**src/rtl/mem_arbiter_if.sv**
```systemverilog
// mem_arbiter_if: two requester buses (fetch=1, load/store=2) plus the shared memory port.
// slave = arbiter view, master = requester/memory-model view.
interface mem_arbiter_if #(
  parameter int AW = 64,
  parameter int DW = 64
);
  logic          HTRANS_1;
  logic [AW-1:0] HADDR_1;
  logic          HWRITE_1;
  logic [DW-1:0] HWDATA_1;
  logic [DW-1:0] HRDATA_1;
  logic          HREADY_1;
  logic          HRESP_1;
  logic          stall_1;

  logic          HTRANS_2;
  logic [AW-1:0] HADDR_2;
  logic          HWRITE_2;
  logic [DW-1:0] HWDATA_2;
  logic [DW-1:0] HRDATA_2;
  logic          HREADY_2;
  logic          HRESP_2;
  logic          stall_2;

  logic          PSEL;
  logic [AW-1:0] PADDR;
  logic          PWRITE;
  logic [DW-1:0] PWDATA;
  logic [DW-1:0] PRDATA;
  logic          PREADY;

  modport slave (
    input  HTRANS_1, HADDR_1, HWRITE_1, HWDATA_1,
    output HRDATA_1, HREADY_1, HRESP_1, stall_1,
    input  HTRANS_2, HADDR_2, HWRITE_2, HWDATA_2,
    output HRDATA_2, HREADY_2, HRESP_2, stall_2,
    output PSEL, PADDR, PWRITE, PWDATA,
    input  PRDATA, PREADY
  );

  modport master (
    output HTRANS_1, HADDR_1, HWRITE_1, HWDATA_1,
    input  HRDATA_1, HREADY_1, HRESP_1, stall_1,
    output HTRANS_2, HADDR_2, HWRITE_2, HWDATA_2,
    input  HRDATA_2, HREADY_2, HRESP_2, stall_2,
    input  PSEL, PADDR, PWRITE, PWDATA,
    output PRDATA, PREADY
  );
endinterface

```
**src/rtl/mem_arbiter.sv**
```systemverilog
// mem_arbiter: registered two-master arbiter onto one memory port, with wait states and timeout.
// Ports: HCLK, HRESET (async, active-low), bus (mem_arbiter_if.slave: requesters 1/2 + memory).
module mem_arbiter #(
  parameter int AW          = 64,
  parameter int DW          = 64,
  parameter int ROUND_ROBIN = 1,
  parameter int TIMEOUT     = 255
) (
  input logic          HCLK,
  input logic          HRESET,
  mem_arbiter_if.slave bus
);
  localparam int CW = (TIMEOUT > 0) ? $clog2(TIMEOUT + 1) : 1;
  localparam logic [CW-1:0] CMAX  = {CW{1'b1}};
  localparam logic [CW-1:0] CLAST = CW'((TIMEOUT > 0) ? TIMEOUT - 1 : 0);

  typedef enum logic {IDLE, ACCESS} state_t;

  state_t        state, state_n;
  logic          owner;
  logic          last_grant;
  logic [CW-1:0] cnt;
  logic          psel, pwrite;
  logic [AW-1:0] paddr;
  logic [DW-1:0] pwdata;
  logic          hready_1, hready_2;
  logic          hresp_1, hresp_2;
  logic [DW-1:0] hrdata_1, hrdata_2;
  logic          elig_1, elig_2;
  logic          grant, sel;
  logic          done, abort;

  // A master completing this cycle is masked so the other one gets a turn.
  assign elig_1 = bus.HTRANS_1 & ~hready_1;
  assign elig_2 = bus.HTRANS_2 & ~hready_2;

  always_comb begin
    state_n = state;
    grant   = 1'b0;
    sel     = 1'b0;
    done    = 1'b0;
    abort   = 1'b0;
    unique case (state)
      IDLE: begin
        if (elig_1 | elig_2) begin
          grant   = 1'b1;
          state_n = ACCESS;
          unique case ({elig_1, elig_2})
            2'b11:   sel = (ROUND_ROBIN != 0) ? ~last_grant : 1'b0;
            2'b01:   sel = 1'b1;
            default: sel = 1'b0;
          endcase
        end
      end
      ACCESS: begin
        if (bus.PREADY) begin
          done    = 1'b1;
          state_n = IDLE;
        end else if ((TIMEOUT != 0) && (cnt == CLAST)) begin
          abort   = 1'b1;
          state_n = IDLE;
        end
      end
      default: state_n = IDLE;
    endcase
  end

  always_ff @(posedge HCLK or negedge HRESET) begin
    if (!HRESET) state <= IDLE;
    else         state <= state_n;
  end

  // owner/last_grant: 0 = requester 1, 1 = requester 2.
  always_ff @(posedge HCLK or negedge HRESET) begin
    if (!HRESET) begin
      owner      <= 1'b0;
      last_grant <= 1'b1;
      cnt        <= '0;
      psel       <= 1'b0;
      pwrite     <= 1'b0;
      paddr      <= '0;
      pwdata     <= '0;
      hready_1   <= 1'b0;
      hready_2   <= 1'b0;
      hresp_1    <= 1'b0;
      hresp_2    <= 1'b0;
      hrdata_1   <= '0;
      hrdata_2   <= '0;
    end else begin
      hready_1 <= 1'b0;
      hready_2 <= 1'b0;
      hresp_1  <= 1'b0;
      hresp_2  <= 1'b0;
      if (grant) begin
        psel       <= 1'b1;
        owner      <= sel;
        last_grant <= sel;
        cnt        <= '0;
        paddr      <= sel ? bus.HADDR_2  : bus.HADDR_1;
        pwrite     <= sel ? bus.HWRITE_2 : bus.HWRITE_1;
        pwdata     <= sel ? bus.HWDATA_2 : bus.HWDATA_1;
      end
      if (done | abort) begin
        psel <= 1'b0;
        if (owner) begin
          hready_2 <= 1'b1;
          hresp_2  <= abort;
          if (done & ~pwrite) hrdata_2 <= bus.PRDATA;
        end else begin
          hready_1 <= 1'b1;
          hresp_1  <= abort;
          if (done & ~pwrite) hrdata_1 <= bus.PRDATA;
        end
      end else if ((state == ACCESS) && (cnt != CMAX)) begin
        cnt <= cnt + CW'(1);
      end
    end
  end

  assign bus.PSEL     = psel;
  assign bus.PADDR    = paddr;
  assign bus.PWRITE   = pwrite;
  assign bus.PWDATA   = pwdata;
  assign bus.HREADY_1 = hready_1;
  assign bus.HREADY_2 = hready_2;
  assign bus.HRESP_1  = hresp_1;
  assign bus.HRESP_2  = hresp_2;
  assign bus.HRDATA_1 = hrdata_1;
  assign bus.HRDATA_2 = hrdata_2;
  assign bus.stall_1  = bus.HTRANS_1 & ~hready_1;
  assign bus.stall_2  = bus.HTRANS_2 & ~hready_2;
endmodule

```
**src/flat_wrapper.sv**
```systemverilog
// flat-port wrapper written by rule: the top's interface ports become plain ports
module mem_arbiter_flat 
#(
  parameter int AW          = 64,
  parameter int DW          = 64,
  parameter int ROUND_ROBIN = 1,
  parameter int TIMEOUT     = 255
)
  (HCLK, HRESET, bus_HTRANS_1, bus_HADDR_1, bus_HWRITE_1, bus_HWDATA_1, bus_HRDATA_1, bus_HREADY_1, bus_HRESP_1, bus_stall_1, bus_HTRANS_2, bus_HADDR_2, bus_HWRITE_2, bus_HWDATA_2, bus_HRDATA_2, bus_HREADY_2, bus_HRESP_2, bus_stall_2, bus_PSEL, bus_PADDR, bus_PWRITE, bus_PWDATA, bus_PRDATA, bus_PREADY);
  mem_arbiter_if #(.AW(AW), .DW(DW)) bus_i ();
  input logic HCLK;
  input logic HRESET;
  input wire logic [$bits(bus_i.HTRANS_1)-1:0] bus_HTRANS_1;
  input wire logic [$bits(bus_i.HADDR_1)-1:0] bus_HADDR_1;
  input wire logic [$bits(bus_i.HWRITE_1)-1:0] bus_HWRITE_1;
  input wire logic [$bits(bus_i.HWDATA_1)-1:0] bus_HWDATA_1;
  output wire logic [$bits(bus_i.HRDATA_1)-1:0] bus_HRDATA_1;
  output wire logic [$bits(bus_i.HREADY_1)-1:0] bus_HREADY_1;
  output wire logic [$bits(bus_i.HRESP_1)-1:0] bus_HRESP_1;
  output wire logic [$bits(bus_i.stall_1)-1:0] bus_stall_1;
  input wire logic [$bits(bus_i.HTRANS_2)-1:0] bus_HTRANS_2;
  input wire logic [$bits(bus_i.HADDR_2)-1:0] bus_HADDR_2;
  input wire logic [$bits(bus_i.HWRITE_2)-1:0] bus_HWRITE_2;
  input wire logic [$bits(bus_i.HWDATA_2)-1:0] bus_HWDATA_2;
  output wire logic [$bits(bus_i.HRDATA_2)-1:0] bus_HRDATA_2;
  output wire logic [$bits(bus_i.HREADY_2)-1:0] bus_HREADY_2;
  output wire logic [$bits(bus_i.HRESP_2)-1:0] bus_HRESP_2;
  output wire logic [$bits(bus_i.stall_2)-1:0] bus_stall_2;
  output wire logic [$bits(bus_i.PSEL)-1:0] bus_PSEL;
  output wire logic [$bits(bus_i.PADDR)-1:0] bus_PADDR;
  output wire logic [$bits(bus_i.PWRITE)-1:0] bus_PWRITE;
  output wire logic [$bits(bus_i.PWDATA)-1:0] bus_PWDATA;
  input wire logic [$bits(bus_i.PRDATA)-1:0] bus_PRDATA;
  input wire logic [$bits(bus_i.PREADY)-1:0] bus_PREADY;
  assign bus_i.HTRANS_1 = bus_HTRANS_1;
  assign bus_i.HADDR_1 = bus_HADDR_1;
  assign bus_i.HWRITE_1 = bus_HWRITE_1;
  assign bus_i.HWDATA_1 = bus_HWDATA_1;
  assign bus_HRDATA_1 = bus_i.HRDATA_1;
  assign bus_HREADY_1 = bus_i.HREADY_1;
  assign bus_HRESP_1 = bus_i.HRESP_1;
  assign bus_stall_1 = bus_i.stall_1;
  assign bus_i.HTRANS_2 = bus_HTRANS_2;
  assign bus_i.HADDR_2 = bus_HADDR_2;
  assign bus_i.HWRITE_2 = bus_HWRITE_2;
  assign bus_i.HWDATA_2 = bus_HWDATA_2;
  assign bus_HRDATA_2 = bus_i.HRDATA_2;
  assign bus_HREADY_2 = bus_i.HREADY_2;
  assign bus_HRESP_2 = bus_i.HRESP_2;
  assign bus_stall_2 = bus_i.stall_2;
  assign bus_PSEL = bus_i.PSEL;
  assign bus_PADDR = bus_i.PADDR;
  assign bus_PWRITE = bus_i.PWRITE;
  assign bus_PWDATA = bus_i.PWDATA;
  assign bus_i.PRDATA = bus_PRDATA;
  assign bus_i.PREADY = bus_PREADY;
  mem_arbiter #(.AW(AW), .DW(DW), .ROUND_ROBIN(ROUND_ROBIN), .TIMEOUT(TIMEOUT)) u_core (.HCLK(HCLK), .HRESET(HRESET), .bus(bus_i));
endmodule
```
**config.mk**
```make
export PLATFORM = asap7
export DESIGN_NAME = mem_arbiter_flat
export DESIGN_NICKNAME = d
export VERILOG_FILES = /design/src/rtl/mem_arbiter_if.sv /design/src/rtl/mem_arbiter.sv /design/src/flat_wrapper.sv
export SDC_FILE = /design/constraint.sdc
export NUM_CORES = 1
export LEC_CHECK = 0
export BUFFER_PORTS_ARGS = -buffer_cell BUFx4_ASAP7_75t_R
export CORE_ASPECT_RATIO = 1.75
export CORE_MARGIN = 1
export CORE_UTILIZATION = 25
export CORNER = BC
export DETAILED_ROUTE_END_ITERATION = 10
export MAX_ROUTING_LAYER = M5
export PLACE_DENSITY = 0.58
export SETUP_SLACK_MARGIN = 50.0
export SKIP_LAST_GASP = 1
export SYNTH_ARGS = -nofsm -noshare
export SYNTH_HDL_FRONTEND = slang
export SYNTH_SLANG_ARGS = --single-unit
```
**constraint.sdc**
```tcl
# times in ps, capacitances in fF
create_clock -name HCLK -period 160 [get_ports HCLK]
set_input_delay 24 -clock HCLK [delete_from_list [all_inputs] [get_ports HCLK]]
set_output_delay 24 -clock HCLK [all_outputs]
set_load 0.5 [all_outputs]
```
==> metrics <==
final hold slack 0.4913 ps; Post-route DRC 0; Die Wd 23.55 um; WL/cell 2.313 um; final setup margin -51.63 ps; Fmax achieved 4725 MHz; Cell variety after synth 27; Die ar. 934.8 sq um; synthesized area per cell 0.1367 sq um; number of warnings issued by yosys 1; CTS tree done; WL M2 2576 um; Reg clk slew, reported paths 22 ps; Worst EP required 213 ps; port buffer count 590; leading cell type in the layout, fill and taps excluded BUFx4; Multi-input gate area 82.83 sq um; global-route wire length before repair 10740 um; All-Layer GR Usage 0.1177; NumNets Final 3217; register area 103.5 sq um; Clock Tree Root BUFx8; Tmin final 211.6 ps; initial core utilization 0.2518; status complete, but fails checks; via count 19288; final setup fails 528; Die Y 39.70 um; M3 wire len 3603 um; critical path class reg -> reg; Clock Sinks 273; crit path DAT 265 ps; row count 139; gpl congestion 0.6228; slew margin rel. 0.6898; Mapped Cells 1486; Core Util, Final 0.4295; core area 806.6 sq um; Overflow after GRT 0; Worst setup EP type flip-flop; First-pass DRT Iterations 4; clock latency on the worst-skew pair 70 ps; Tcrit/Tclk final 1.323; Pins Over Slew Limit 0; vias in the first global route 18422; most frequent cells in the layout BUFx4 (591), BUFx2 (455), INVx1 (275), DFFASRHQNx1 (273), TIEHIx1 (273); Hold/Removal Path Class in -> async; Pwr Total 16.86 mW; I/O pin count 591; leak pwr 202.5 nW; Filler Cells Inserted 3712; HPWL after DPL 5421 um; register area share after synthesis 0.5095; DR iter-0 viols 364; ANT cells 0; CP Launch Type flip-flop; Max clock buf depth 3; M4 wire len 877 um; failing checks setup timing; critical path peak fanout 9; Post-DRT Antenna Nets 0; Hold Violations, Final 0; RSZ-0062 raised after global routing yes; #FFs+latches synth 273; worst slew pin tran 99.28 ps; peak supply drop 20280 uV; Avg Vias per Cell 6.069; Post-Route Skew 8.914 ps; number of max-cap violations 0; H-tree depth 1; post-synthesis instance area 203.1 sq um; Area Overhead vs Synth 70.57%; pwr/cell area 48680 nW/um^2; CTS Buf Count 16; share of layout cells above drive strength 1 0.5614; Detailed Route WL 7352 um; largest net degree at the start of global routing 63
==> final timing paths <==
path | to | cells past startpoint | slack (ps) | from
worst max-delay path | u_core.bus.PWDATA[57]$_DFFE_PN0P_ | 7 | -52 | u_core.bus.HREADY_2$_DFF_PN0_
worst min-delay path | u_core.bus.PWDATA[0]$_DFFE_PN0P_ | 4 | 0.5 | HRESET
worst max register to register | u_core.bus.PWDATA[57]$_DFFE_PN0P_ | 7 | -52 | u_core.bus.HREADY_2$_DFF_PN0_
worst min register to register | u_core.bus.PSEL$_DFFE_PN0P_ | 1 | 40 | u_core.bus.PSEL$_DFFE_PN0P_
max in group asynchronous | u_core.bus.PWDATA[60]$_DFFE_PN0P_ | 6 | 60 | HRESET
min in group HCLK | u_core.bus.PWDATA[47]$_DFFE_PN0P_ | 4 | 7 | bus_HWDATA_2[47]
==> flip-flops by register name, indices dropped and copies added (netlist names) <==
register	flops
u_core.last_grant	1
u_core.bus.PWRITE	1
u_core.bus.PWDATA	64
u_core.bus.HREADY_2	1
u_core.bus.HREADY_1	1
u_core.bus.HRDATA_2	64
u_core.cnt	8
u_core.owner	1
u_core.bus.HRESP_2	1
u_core.bus.HRESP_1	1
u_core.bus.PSEL	1
u_core.bus.PADDR	64
u_core.bus.HRDATA_1	64
u_core.state	1
==> logic make-up (layout without fill, tap and decap cells) <==
logic type / Yosys count / in the layout / synth area share
flops: 273 / 273 / 0.5095
buf+inv: 391 / 1533 / 0.1039
compound gates: 535 / 535 / 0.2613
other cells: 1 / 273 / 0.0002154
simple gates: 286 / 286 / 0.1251
==> timing repair <==
item | CTS | global route
hold buffers | 453 | 1
gates resized for setup | 99 | 112
cloned | 17 | 17
setup buffers | 16 | 11
pin swaps | 13 | 40
setup endpoints to repair | 537 | 537
hold endpoints to repair | 433 | 1
==> final cells by class <==
cell class	instances	area share
inverter	277	0.03506
multi-input combinational	821	0.2391
clock buffer	18	0.01498
sequential	273	0.2987
timing repair buffer	1228	0.3484
tie	273	0.03447
tap	278	0.02340
clock inverter	10	0.005850
==> per-stage QoR <==
| step | instance area [sq um] | setup slack (ps) | setup TNS [ps] | instances |
|---|---|---|---|---|
| floorplan | 218.3 | -11.90 | -2299 | 1758 |
| global placement | 289.2 | -35.06 | -6365 | 2635 |
| detailed placement | 289.2 | -36.80 | -7013 | 2635 |
| CTS | 337.6 | -42.56 | -11234 | 3149 |
| global route | 346.4 | -51.94 | -14963 | 3178 |
| finish | 346.4 | -51.63 | -11960 | 3178 |
==> cells in the mapped netlist (all sizes together) <==
master	count	area share
OR4	4	0.0020
NOR2	68	0.029
INV	277	0.060
OAI21	4	0.0023
TIEHI	1	0.00022
DFFASRHQN	273	0.51
OA211	129	0.074
BUF	114	0.044
AND4	4	0.0020
AOI21	3	0.0017
NAND2	130	0.056
OR3	1	0.00043
AND5	1	0.00057
AO221	5	0.0036
OR2	3	0.0013
AO21	257	0.11
OA21	136	0.068
OR5	2	0.0011
AND3	6	0.0032
AND2	67	0.029
AO32	1	0.00057
==> critical path, stage by stage (launching register included) <==
cell	delay, ps
DFFASRHQNx1	46
BUFx3	17
AND3x4	24
OAI21x1	13
BUFx6f	20
BUFx4	29
AO21x1	15
OA21x2	15
==> power breakdown <==
group / internal [mW] / total (mW) / switching (mW) / leakage, nW
Clock: 0.981 / 2.02 / 1.04 / 6.29
Sequential: 4.48 / 5.39 / 0.910 / 32.1
Combinational: 5.82 / 9.45 / 3.63 / 164
Total: 11.3 / 16.9 / 5.58 / 203
==> layer usage <==
metal / up-vias / share of wire / global-route usage
M7: - / 0 / -
M6: 0 / 0 / -
M5: 0 / 0.040 / 0.02527
M4: 229 / 0.12 / 0.03880
M3: 1319 / 0.49 / 0.1828
M2: 10423 / 0.35 / 0.1957
M1: 7317 / - / -
No activity file was read; power rests on OpenSTA's default activity.
